**config.mk**
```make
export PLATFORM = ihp-sg13g2
export DESIGN_NAME = cpu_pipeline_fwd_flat
export DESIGN_NICKNAME = d
export VERILOG_FILES = /design/src/rtl/cpu_pipeline_fwd_pkg.sv /design/src/rtl/cpu_pipeline_fwd_if.sv /design/src/rtl/cpu_pipeline_fwd_hazard.sv /design/src/rtl/cpu_pipeline_fwd.sv /design/src/flat_wrapper.sv
export SDC_FILE = /design/constraint.sdc
export NUM_CORES = 2
export LEC_CHECK = 0
export ABC_AREA = 0
export BUFFER_PORTS_ARGS = -buffer_cell sg13g2_buf_4
export CAP_MARGIN = 10
export CORE_MARGIN = 20
export CORE_UTILIZATION = 50
export CTS_CLUSTER_DIAMETER = 60
export DETAILED_ROUTE_END_ITERATION = 6
export PLACE_DENSITY = 0.65
export SLEW_MARGIN = 20
export SYNTH_ARGS = -nofsm -noshare
export SYNTH_HDL_FRONTEND = slang
export SYNTH_SLANG_ARGS = --single-unit
```
**constraint.sdc**
```tcl
create_clock -name CLK -period 7.77 [get_ports CLK]
set_clock_uncertainty 0.2 [all_clocks]
set_input_delay 1.554 -clock CLK [delete_from_list [all_inputs] [get_ports CLK]]
set_output_delay 1.554 -clock CLK [all_outputs]
set_load 0.05 [all_outputs]
```
**src/rtl/cpu_pipeline_fwd_pkg.sv**
```systemverilog
// Shared types for the five-stage pipelined core: opcodes, ALU and
// forwarding selects, pipe-register control payloads and the decoder.
// Datapath-width fields (PC, operands, results) depend on module
// parameters and are carried beside these structs in the top level.
package cpu_pkg;

    localparam int unsigned INSTR_W   = 32;
    localparam int unsigned REG_IDX_W = 4;
    localparam int unsigned NUM_REGS  = 16;
    localparam int unsigned IMM_W     = 20;

    localparam logic [INSTR_W-1:0] NOP_INSTR = 32'h0000_0000;

    typedef enum logic [3:0] {
        OP_NOP  = 4'h0,
        OP_ADD  = 4'h1,
        OP_SUB  = 4'h2,
        OP_AND  = 4'h3,
        OP_OR   = 4'h4,
        OP_ADDI = 4'h5,
        OP_LDR  = 4'h6,
        OP_STR  = 4'h7,
        OP_B    = 4'h8,
        OP_BEQ  = 4'h9,
        OP_BNE  = 4'hA,
        OP_HALT = 4'hF
    } opcode_e;

    typedef enum logic [1:0] {
        ALU_ADD = 2'd0,
        ALU_SUB = 2'd1,
        ALU_AND = 2'd2,
        ALU_OR  = 2'd3
    } alu_op_e;

    typedef enum logic [1:0] {
        FWD_REG = 2'd0,
        FWD_MEM = 2'd1,
        FWD_WB  = 2'd2
    } fwd_sel_e;

    typedef struct packed {
        logic               valid;
        logic [INSTR_W-1:0] instr;
    } if_id_t;

    typedef struct packed {
        alu_op_e              alu_op;
        logic [REG_IDX_W-1:0] ra;
        logic [REG_IDX_W-1:0] rb;
        logic [REG_IDX_W-1:0] dst;
        logic                 use_ra;
        logic                 use_rb;
        logic                 use_imm;
        logic                 we;
        logic                 is_load;
        logic                 is_store;
        logic                 is_b;
        logic                 is_beq;
        logic                 is_bne;
        logic                 is_halt;
        logic [IMM_W-1:0]     imm;
    } id_ex_t;

    typedef struct packed {
        logic [REG_IDX_W-1:0] dst;
        logic                 we;
        logic                 is_load;
        logic                 is_store;
    } ex_mem_t;

    typedef struct packed {
        logic [REG_IDX_W-1:0] dst;
        logic                 we;
    } mem_wb_t;

    // Instruction decode; reserved opcodes fall through as NOP and a
    // write to r0 is dropped here so it never acts as a hazard source.
    function automatic id_ex_t decode(input logic [INSTR_W-1:0] instr);
        id_ex_t  d;
        opcode_e op;
        d      = '0;
        op     = opcode_e'(instr[31:28]);
        d.ra   = instr[27:24];
        d.rb   = instr[23:20];
        d.imm  = instr[19:0];
        case (op)
            OP_ADD, OP_SUB, OP_AND, OP_OR: begin
                d.use_ra = 1'b1;
                d.use_rb = 1'b1;
                d.we     = 1'b1;
                d.dst    = instr[19:16];
                case (op)
                    OP_SUB:  d.alu_op = ALU_SUB;
                    OP_AND:  d.alu_op = ALU_AND;
                    OP_OR:   d.alu_op = ALU_OR;
                    default: d.alu_op = ALU_ADD;
                endcase
            end
            OP_ADDI, OP_LDR: begin
                d.use_ra  = 1'b1;
                d.use_imm = 1'b1;
                d.we      = 1'b1;
                d.dst     = instr[23:20];
                d.is_load = (op == OP_LDR);
            end
            OP_STR: begin
                d.use_ra   = 1'b1;
                d.use_rb   = 1'b1;
                d.use_imm  = 1'b1;
                d.is_store = 1'b1;
            end
            OP_B:    d.is_b = 1'b1;
            OP_BEQ: begin
                d.use_ra = 1'b1;
                d.use_rb = 1'b1;
                d.is_beq = 1'b1;
            end
            OP_BNE: begin
                d.use_ra = 1'b1;
                d.use_rb = 1'b1;
                d.is_bne = 1'b1;
            end
            OP_HALT: d.is_halt = 1'b1;
            default: ;
        endcase
        d.we = d.we && (d.dst != '0);
        return d;
    endfunction

endpackage

```
**src/rtl/cpu_pipeline_fwd_if.sv**
```systemverilog
// Memory-side bus of the core: instruction fetch port, data port and
// the halted status.
//   master: the core (drives addresses, store data/strobe, halted_o)
//   slave : the memory wrapper (drives instruction and load data)
interface cpu_pipeline_fwd_if #(
    parameter int unsigned DATA_W = 32,
    parameter int unsigned ADDR_W = 32
);
    logic [31:0]       inst_mem_data_i;
    logic [ADDR_W-1:0] inst_mem_address_o;
    logic [DATA_W-1:0] data_mem_out_data_i;
    logic [ADDR_W-1:0] data_mem_address_o;
    logic [DATA_W-1:0] data_mem_in_data_o;
    logic              data_mem_WE_o;
    logic              halted_o;

    modport master (
        input  inst_mem_data_i,
        input  data_mem_out_data_i,
        output inst_mem_address_o,
        output data_mem_address_o,
        output data_mem_in_data_o,
        output data_mem_WE_o,
        output halted_o
    );

    modport slave (
        output inst_mem_data_i,
        output data_mem_out_data_i,
        input  inst_mem_address_o,
        input  data_mem_address_o,
        input  data_mem_in_data_o,
        input  data_mem_WE_o,
        input  halted_o
    );
endinterface

```
**src/rtl/cpu_pipeline_fwd_hazard.sv**
```systemverilog
// hazard_unit: combinational forwarding selects and stall/flush/halt
// controls for the pipeline.
//   id_*  : source indices/use flags of the instruction in ID
//   ex_*  : sources, destination and load flag of the instruction in EX
//   mem_* / wb_* : destinations of the instructions in MEM and WB
//   br_taken, ex_halt : redirect events resolved in EX
//   fwd_a_c/fwd_b_c : EX operand sources; stall_c/flush_c/halt_c controls
module hazard_unit
    import cpu_pkg::*;
#(
    parameter bit FORWARD_EN = 1'b1
) (
    input  logic [REG_IDX_W-1:0] id_ra,
    input  logic [REG_IDX_W-1:0] id_rb,
    input  logic                 id_use_ra,
    input  logic                 id_use_rb,
    input  logic [REG_IDX_W-1:0] ex_ra,
    input  logic [REG_IDX_W-1:0] ex_rb,
    input  logic                 ex_use_ra,
    input  logic                 ex_use_rb,
    input  logic [REG_IDX_W-1:0] ex_dst,
    input  logic                 ex_we,
    input  logic                 ex_is_load,
    input  logic [REG_IDX_W-1:0] mem_dst,
    input  logic                 mem_we,
    input  logic                 mem_is_load,
    input  logic [REG_IDX_W-1:0] wb_dst,
    input  logic                 wb_we,
    input  logic                 br_taken,
    input  logic                 ex_halt,
    output fwd_sel_e             fwd_a_c,
    output fwd_sel_e             fwd_b_c,
    output logic                 stall_c,
    output logic                 flush_c,
    output logic                 halt_c
);

    function automatic logic hits(input logic [REG_IDX_W-1:0] src,
                                  input logic                 use_src,
                                  input logic [REG_IDX_W-1:0] dst,
                                  input logic                 we);
        return use_src && we && (dst != '0) && (src == dst);
    endfunction

    // MEM wins over WB; a load in MEM never forwards (interlock covers it).
    function automatic fwd_sel_e pick(input logic [REG_IDX_W-1:0] src,
                                      input logic                 use_src);
        fwd_sel_e s;
        s = FWD_REG;
        if (hits(src, use_src, mem_dst, mem_we) && !mem_is_load) begin
            s = FWD_MEM;
        end else if (hits(src, use_src, wb_dst, wb_we)) begin
            s = FWD_WB;
        end
        return s;
    endfunction

    logic ex_dep;
    logic mem_dep;
    logic stall_req;

    // Stall/flush arbitration: a redirect in EX always overrides a stall.
    always_comb begin : ctrl
        fwd_a_c   = FWD_REG;
        fwd_b_c   = FWD_REG;
        ex_dep    = hits(id_ra, id_use_ra, ex_dst, ex_we) ||
                    hits(id_rb, id_use_rb, ex_dst, ex_we);
        mem_dep   = hits(id_ra, id_use_ra, mem_dst, mem_we) ||
                    hits(id_rb, id_use_rb, mem_dst, mem_we);
        if (FORWARD_EN) begin
            fwd_a_c   = pick(ex_ra, ex_use_ra);
            fwd_b_c   = pick(ex_rb, ex_use_rb);
            stall_req = ex_dep && ex_is_load;
        end else begin
            stall_req = ex_dep || mem_dep;
        end
        halt_c  = ex_halt;
        flush_c = br_taken || ex_halt;
        stall_c = stall_req && !flush_c;
    end

endmodule

```
**src/rtl/cpu_pipeline_fwd.sv**
```systemverilog
// cpu_pipeline_fwd: five-stage IF/ID/EX/MEM/WB core with operand
// forwarding, load-use interlock, taken-branch flush and HALT.
//   CLK, RST_N : clock, asynchronous active-low reset
//   mem_if     : instruction/data memory bus (same-cycle read data),
//                store strobe/data/address from EX/MEM, halted_o
module cpu_pipeline_fwd
    import cpu_pkg::*;
#(
    parameter int unsigned       DATA_W     = 32,
    parameter int unsigned       ADDR_W     = 32,
    parameter logic [ADDR_W-1:0] RESET_PC   = '0,
    parameter bit                FORWARD_EN = 1'b1
) (
    input  logic               CLK,
    input  logic               RST_N,
    cpu_pipeline_fwd_if.master mem_if
);

    logic [ADDR_W-1:0] pc_q, pc_d;
    if_id_t            if_id_q, if_id_d;
    logic [ADDR_W-1:0] if_id_pc_q, if_id_pc_d;
    id_ex_t            id_ex_q, id_ex_d;
    logic [ADDR_W-1:0] id_ex_pc_q, id_ex_pc_d;
    logic [DATA_W-1:0] id_ex_a_q, id_ex_a_d, id_ex_b_q, id_ex_b_d;
    ex_mem_t           ex_mem_q, ex_mem_d;
    logic [DATA_W-1:0] ex_mem_alu_q, ex_mem_alu_d, ex_mem_sd_q, ex_mem_sd_d;
    mem_wb_t           mem_wb_q, mem_wb_d;
    logic [DATA_W-1:0] mem_wb_res_q, mem_wb_res_d;
    logic              halted_q, halted_d;
    logic [DATA_W-1:0] rf [NUM_REGS];

    id_ex_t            id_dec;
    logic [DATA_W-1:0] id_a, id_b;
    logic [DATA_W-1:0] op_a, op_b, alu_b, alu_res, imm_x;
    logic [ADDR_W-1:0] br_target;
    logic              br_taken;
    fwd_sel_e          fwd_a_c, fwd_b_c;
    logic              stall_c, flush_c, halt_c;

    // ID: decode and register read with write-through from WB.
    always_comb begin : id_stage
        id_dec = decode(if_id_q.instr);
        if (!if_id_q.valid) begin
            id_dec = '0;
        end
        id_a = rf[id_dec.ra];
        id_b = rf[id_dec.rb];
        if (mem_wb_q.we && (mem_wb_q.dst == id_dec.ra)) id_a = mem_wb_res_q;
        if (mem_wb_q.we && (mem_wb_q.dst == id_dec.rb)) id_b = mem_wb_res_q;
        if (id_dec.ra == '0) id_a = '0;
        if (id_dec.rb == '0) id_b = '0;
    end

    // EX: operand forwarding, ALU and branch resolution.
    always_comb begin : ex_stage
        case (fwd_a_c)
            FWD_MEM: op_a = ex_mem_alu_q;
            FWD_WB:  op_a = mem_wb_res_q;
            default: op_a = id_ex_a_q;
        endcase
        case (fwd_b_c)
            FWD_MEM: op_b = ex_mem_alu_q;
            FWD_WB:  op_b = mem_wb_res_q;
            default: op_b = id_ex_b_q;
        endcase
        imm_x = DATA_W'($signed(id_ex_q.imm));
        alu_b = id_ex_q.use_imm ? imm_x : op_b;
        case (id_ex_q.alu_op)
            ALU_SUB: alu_res = op_a - alu_b;
            ALU_AND: alu_res = op_a & alu_b;
            ALU_OR:  alu_res = op_a | alu_b;
            default: alu_res = op_a + alu_b;
        endcase
        br_taken  = id_ex_q.is_b ||
                    (id_ex_q.is_beq && (op_a == op_b)) ||
                    (id_ex_q.is_bne && (op_a != op_b));
        br_target = id_ex_pc_q + ADDR_W'($signed(id_ex_q.imm));
    end

    hazard_unit #(
        .FORWARD_EN (FORWARD_EN)
    ) u_hazard (
        .id_ra       (id_dec.ra),
        .id_rb       (id_dec.rb),
        .id_use_ra   (id_dec.use_ra),
        .id_use_rb   (id_dec.use_rb),
        .ex_ra       (id_ex_q.ra),
        .ex_rb       (id_ex_q.rb),
        .ex_use_ra   (id_ex_q.use_ra),
        .ex_use_rb   (id_ex_q.use_rb),
        .ex_dst      (id_ex_q.dst),
        .ex_we       (id_ex_q.we),
        .ex_is_load  (id_ex_q.is_load),
        .mem_dst     (ex_mem_q.dst),
        .mem_we      (ex_mem_q.we),
        .mem_is_load (ex_mem_q.is_load),
        .wb_dst      (mem_wb_q.dst),
        .wb_we       (mem_wb_q.we),
        .br_taken    (br_taken),
        .ex_halt     (id_ex_q.is_halt),
        .fwd_a_c     (fwd_a_c),
        .fwd_b_c     (fwd_b_c),
        .stall_c     (stall_c),
        .flush_c     (flush_c),
        .halt_c      (halt_c)
    );

    // Next-state for PC and pipe registers; MEM and WB always drain.
    always_comb begin : next_state
        pc_d         = pc_q;
        if_id_d      = if_id_q;
        if_id_pc_d   = if_id_pc_q;
        id_ex_d      = id_dec;
        id_ex_pc_d   = if_id_pc_q;
        id_ex_a_d    = id_a;
        id_ex_b_d    = id_b;
        halted_d     = halted_q;

        ex_mem_d.dst      = id_ex_q.dst;
        ex_mem_d.we       = id_ex_q.we;
        ex_mem_d.is_load  = id_ex_q.is_load;
        ex_mem_d.is_store = id_ex_q.is_store;
        ex_mem_alu_d      = alu_res;
        ex_mem_sd_d       = op_b;

        mem_wb_d.dst = ex_mem_q.dst;
        mem_wb_d.we  = ex_mem_q.we;
        mem_wb_res_d = ex_mem_q.is_load ? mem_if.data_mem_out_data_i : ex_mem_alu_q;

        if (halted_q || flush_c) begin
            // Redirect or halt: squash the two younger stages.
            if_id_d   = '{valid: 1'b0, instr: NOP_INSTR};
            id_ex_d   = '0;
            id_ex_a_d = '0;
            id_ex_b_d = '0;
            if (halt_c) begin
                halted_d = 1'b1;
            end else if (!halted_q) begin
                pc_d = br_target;
            end
        end else if (stall_c) begin
            id_ex_d   = '0;
            id_ex_a_d = '0;
            id_ex_b_d = '0;
        end else begin
            pc_d       = pc_q + ADDR_W'(1);
            if_id_d    = '{valid: 1'b1, instr: mem_if.inst_mem_data_i};
            if_id_pc_d = pc_q;
        end
    end

    // Pipe and PC registers.
    always_ff @(posedge CLK or negedge RST_N) begin : pipe_regs
        if (!RST_N) begin
            pc_q         <= RESET_PC;
            if_id_q      <= '{valid: 1'b0, instr: NOP_INSTR};
            if_id_pc_q   <= '0;
            id_ex_q      <= '0;
            id_ex_pc_q   <= '0;
            id_ex_a_q    <= '0;
            id_ex_b_q    <= '0;
            ex_mem_q     <= '0;
            ex_mem_alu_q <= '0;
            ex_mem_sd_q  <= '0;
            mem_wb_q     <= '0;
            mem_wb_res_q <= '0;
            halted_q     <= 1'b0;
        end else begin
            pc_q         <= pc_d;
            if_id_q      <= if_id_d;
            if_id_pc_q   <= if_id_pc_d;
            id_ex_q      <= id_ex_d;
            id_ex_pc_q   <= id_ex_pc_d;
            id_ex_a_q    <= id_ex_a_d;
            id_ex_b_q    <= id_ex_b_d;
            ex_mem_q     <= ex_mem_d;
            ex_mem_alu_q <= ex_mem_alu_d;
            ex_mem_sd_q  <= ex_mem_sd_d;
            mem_wb_q     <= mem_wb_d;
            mem_wb_res_q <= mem_wb_res_d;
            halted_q     <= halted_d;
        end
    end

    // Register file; r0 is never written.
    always_ff @(posedge CLK or negedge RST_N) begin : reg_file
        if (!RST_N) begin
            for (int i = 0; i < int'(NUM_REGS); i++) begin
                rf[i] <= '0;
            end
        end else if (mem_wb_q.we && (mem_wb_q.dst != '0)) begin
            rf[mem_wb_q.dst] <= mem_wb_res_q;
        end
    end

    assign mem_if.inst_mem_address_o = pc_q;
    assign mem_if.data_mem_address_o = ADDR_W'(ex_mem_alu_q);
    assign mem_if.data_mem_in_data_o = ex_mem_sd_q;
    assign mem_if.data_mem_WE_o      = ex_mem_q.is_store;
    assign mem_if.halted_o           = halted_q;

endmodule

```
**src/flat_wrapper.sv**
```systemverilog
// flat-port wrapper written by rule: the top's interface ports become plain ports
module cpu_pipeline_fwd_flat import cpu_pkg::*;
#(
    parameter int unsigned       DATA_W     = 32,
    parameter int unsigned       ADDR_W     = 32,
    parameter logic [ADDR_W-1:0] RESET_PC   = '0,
    parameter bit                FORWARD_EN = 1'b1
)
  (CLK, RST_N, mem_if_inst_mem_data_i, mem_if_data_mem_out_data_i, mem_if_inst_mem_address_o, mem_if_data_mem_address_o, mem_if_data_mem_in_data_o, mem_if_data_mem_WE_o, mem_if_halted_o);
  cpu_pipeline_fwd_if #(.DATA_W(DATA_W), .ADDR_W(ADDR_W)) mem_if_i ();
  input  logic CLK;
  input  logic RST_N;
  input wire logic [$bits(mem_if_i.inst_mem_data_i)-1:0] mem_if_inst_mem_data_i;
  input wire logic [$bits(mem_if_i.data_mem_out_data_i)-1:0] mem_if_data_mem_out_data_i;
  output wire logic [$bits(mem_if_i.inst_mem_address_o)-1:0] mem_if_inst_mem_address_o;
  output wire logic [$bits(mem_if_i.data_mem_address_o)-1:0] mem_if_data_mem_address_o;
  output wire logic [$bits(mem_if_i.data_mem_in_data_o)-1:0] mem_if_data_mem_in_data_o;
  output wire logic [$bits(mem_if_i.data_mem_WE_o)-1:0] mem_if_data_mem_WE_o;
  output wire logic [$bits(mem_if_i.halted_o)-1:0] mem_if_halted_o;
  assign mem_if_i.inst_mem_data_i = mem_if_inst_mem_data_i;
  assign mem_if_i.data_mem_out_data_i = mem_if_data_mem_out_data_i;
  assign mem_if_inst_mem_address_o = mem_if_i.inst_mem_address_o;
  assign mem_if_data_mem_address_o = mem_if_i.data_mem_address_o;
  assign mem_if_data_mem_in_data_o = mem_if_i.data_mem_in_data_o;
  assign mem_if_data_mem_WE_o = mem_if_i.data_mem_WE_o;
  assign mem_if_halted_o = mem_if_i.halted_o;
  cpu_pipeline_fwd #(.DATA_W(DATA_W), .ADDR_W(ADDR_W), .RESET_PC(RESET_PC), .FORWARD_EN(FORWARD_EN)) u_core (.CLK(CLK), .RST_N(RST_N), .mem_if(mem_if_i));
endmodule
```
==> impl_metrics.ini <==
[worst_setup_path]
cpMostUsedCell = a221oi_1
path_class = flop to flop
cp_top_family = compound AO/OA/AOI/OAI gates
critPathMaxFanout = 8
crit_chain = nor4_1 -> or3_1 -> buf_1 -> buf_1 -> o21ai_1 -> a221oi_1 -> nor2_1 -> xnor2_1 -> a21o_1 -> nand3_1 -> a221oi_1 -> nor2b_1 -> a221oi_1 -> o21ai_1 -> nand3_1 -> nand4_1 -> a221oi_1 -> a21o_1 -> a22oi_1 -> nand2b_1 -> mux2_1 -> nor4_2 -> a221oi_1
reg2reg_from = u_core.mem_wb_q[1]$_DFF_PN0_
critPathMaxStageDelay_ns = 0.67
cp.required_ns = 7.83
critical_path_buf_inv_count = 2
worstPathArrival_ns = 5.66
cp-end-kind = flop
worstSetupStartpoint = u_core.mem_wb_q[1]$_DFF_PN0_
cp_slowest_cell = nor4_1
startpoint_type = flop

[clock_tree]
clock_latency_ns = 0.41
cts-root-buf = buf_16
clock_path_buffers = 4
path_clk_slew_ns = 0.02
cts_tree = done
numCtsBuffers = 168
h-tree-depth = 5
cts_sinks = 826

[placement]
dpl-instance-area_um2 = 90400
dp_hpwl_mm = 168
place.port_buffers = 163
finalWeightedCongestion = 0.536

[detailed_routing]
wl_per_cell_um = 39.2
dr.pass1.iters = 5
wl_metal4_mm = 11.1
drc = 0
detail_route.iter0.violations = 3037
wl_metal2_mm = 103
via_per_inst = 7.30
wl_mm = 217
wl_metal3_mm = 101
antenna_left = 0
vias = 40400

[synth]
synth.area.top_cells = dfrbpq_1, mux2_1, buf_1, a21oi_1, o21ai_1
avgSynthCellArea_um2 = 17.2
synth_top_area_share_pct = 45.7
syn_area_um2 = 88600
ys_seq_area_share_pct = 45.7
synth-main-ff-cell = dfrbpq_1
yosysWarnings = 1
ys_ff_latch = 826
synth_cells = 5148
synth_cell_types = 37
yosys.area.top_type = dfrbpq_1
syn_nets = 5214

[finish]
antennaDiodeCount = 0
area_growth_pct = 12.0
utilization_pct = 56.7
final_common_cell = mux2_1
drive_above_1_share_pct = 7.08
final_cell_mix = mux2_1, dfrbpq_1, buf_1, nand2_1, nor2_1
nets = 5536
fill_cells = 9001
design_area_um2 = 99200

[timing]
slew_headroom_pct = 51.9
fin_crit_ns = 5.61
worst_pin_slew_ns = 1.21
fmax_ghz = 0.178
drv_slew = 0
hold_violations = 0
finalSetupViolations = 0
drv_fanout = 1
hold_slack_ns = 0.00361
post-route-period-util_pct = 72.1
tns_ns = 0
rsz0062_at_grt = no

[global_route]
grt_antenna_before_repair = 0
grt_usage_pct = 12.8
grt_max_degree = 17
grt_pass1_vias = 39800
gr-total-overflow = 0
grt_pass1_wl_mm = 317

[pwr]
vdd_drop_max_mv = 8.76
power_density_nw_per_um2 = 218
power_leakage_nw = 5420

[floorplanning]
taps = 0
die_y_um = 461
floorplan.initialDensity_pct = 50.7
fp.dieW_um = 461
rows = 110
ios = 164
die_area_um2 = 212000
core-area_um2 = 175000

[run_status]
status = complete, but fails checks
failed_checks = max-fanout violations

[worst_hold_path]
worstHoldStart = u_core.id_ex_pc_d[0]$_DFFE_PN0P_
min_path_type = flop to flop

[job]
drv_cap = 0
area by class of cell:
cell class	count	area (um2)	area share, %
clock buffer	194	8540	8.61
multi-input combinational	3562	42300	42.6
inverter	84	457	0.461
sequential	826	40500	40.8
clock inverter	32	207	0.209
timing repair buffer	828	7220	7.28
where the power goes:
| group | total, W | internal [W] | switching (W) |
|---|---|---|---|
| sequential | 0.00814 | 0.00739 | 0.000747 |
| clock | 0.00507 | 0.00353 | 0.00153 |
| combinational | 0.00842 | 0.00326 | 0.00516 |
Yosys cell counts (all sizes together) (12+ instances only):
| library cell | number |
|---|---|
| mux2 | 919 |
| dfrbpq | 826 |
| buf | 676 |
| nand2 | 409 |
| nor2 | 393 |
| a21oi | 354 |
| o21ai | 338 |
| a221oi | 202 |
| a22oi | 155 |
| xnor2 | 123 |
| nor3 | 97 |
| and2 | 93 |
| nand3 | 93 |
| nor2b | 90 |
| inv | 84 |
| a21o | 52 |
| xor2 | 51 |
| nor4 | 41 |
| nand4 | 37 |
| nand2b | 30 |
| or2 | 26 |
| and3 | 21 |
| and4 | 12 |
flip-flops by register name (all words and copies together), names as in the netlist:
name,cells
u_core.id_ex_b_q,32
u_core.mem_if.halted_o,1
u_core.id_ex_pc_d,32
u_core.mem_if.data_mem_address_o,32
u_core.mem_if.data_mem_in_data_o,32
u_core.mem_if.data_mem_WE_o,1
u_core.mem_wb_res_q,32
u_core.ex_mem_q,6
u_core.mem_if.inst_mem_address_o,32
u_core.mem_wb_q,5
u_core.id_ex_a_q,32
u_core.if_id_q,33
u_core.rf,480
u_core.ex_mem_d,7
u_core.id_ex_pc_q,32
u_core.id_ex_q,37
final timing paths:
path | endpoint | cells after the start | slack (ns)
min in group asynchronous | u_core.mem_if.inst_mem_address_o[8]$_DFFE_PN0P_ | 1 | 1.18
max reg2reg | u_core.mem_if.data_mem_address_o[27]$_DFF_PN0_ | 23 | 2.16
min | u_core.id_ex_pc_q[0]$_DFF_PN0_ | 0 | 0.004
max | u_core.mem_if.data_mem_address_o[27]$_DFF_PN0_ | 23 | 2.16
max in group asynchronous | u_core.rf[264]$_DFFE_PN0P_ | 8 | 4.27
min reg2reg | u_core.id_ex_pc_q[0]$_DFF_PN0_ | 0 | 0.004
per-stage QoR:
| stage | instances | total power [W] | setup slack (ns) |
|---|---|---|---|
| 2_1_floorplan | 5148 | 0.0142 | 3.70 |
| 6_report | 5526 | 0.0216 | 2.16 |
| 5_1_grt | 5526 | 0.0226 | 1.85 |
| 4_1_cts | 5526 | 0.0215 | 2.36 |
| 3_3_place_gp | 5297 | 0.0163 | 2.48 |
| 3_5_place_dp | 5297 | 0.0164 | 2.34 |
cell families (layout without fill, tap and decap cells):
group,after synthesis,after routing,synth area share [%]
flip-flops,826,826,45.7
multiplexers,919,919,18.8
XOR/XNOR,174,174,2.85
AO/OA/AOI/OAI,1101,1101,13.1
AND/OR/NAND/NOR,1368,1368,13.0
buffers and inverters,760,1138,6.57
timing repair:
action	4_1_cts	5_1_grt
hold endpoints to repair	3	0
setup buffers	0	0
hold buffers	3	0
setup endpoints to repair	0	0
gates resized for setup	0	0
routing by layer:
layer / share of wire (%) / vias to the layer above / global-route usage (%)
Metal1: - / 19400 / -
Metal5: 0.41 / - / 0.121
Metal4: 5.1 / 60 / 0.509
Metal2: 48 / 19300 / 29.7
Metal3: 47 / 1556 / 21.6
(Power assumes the default switching activity.)
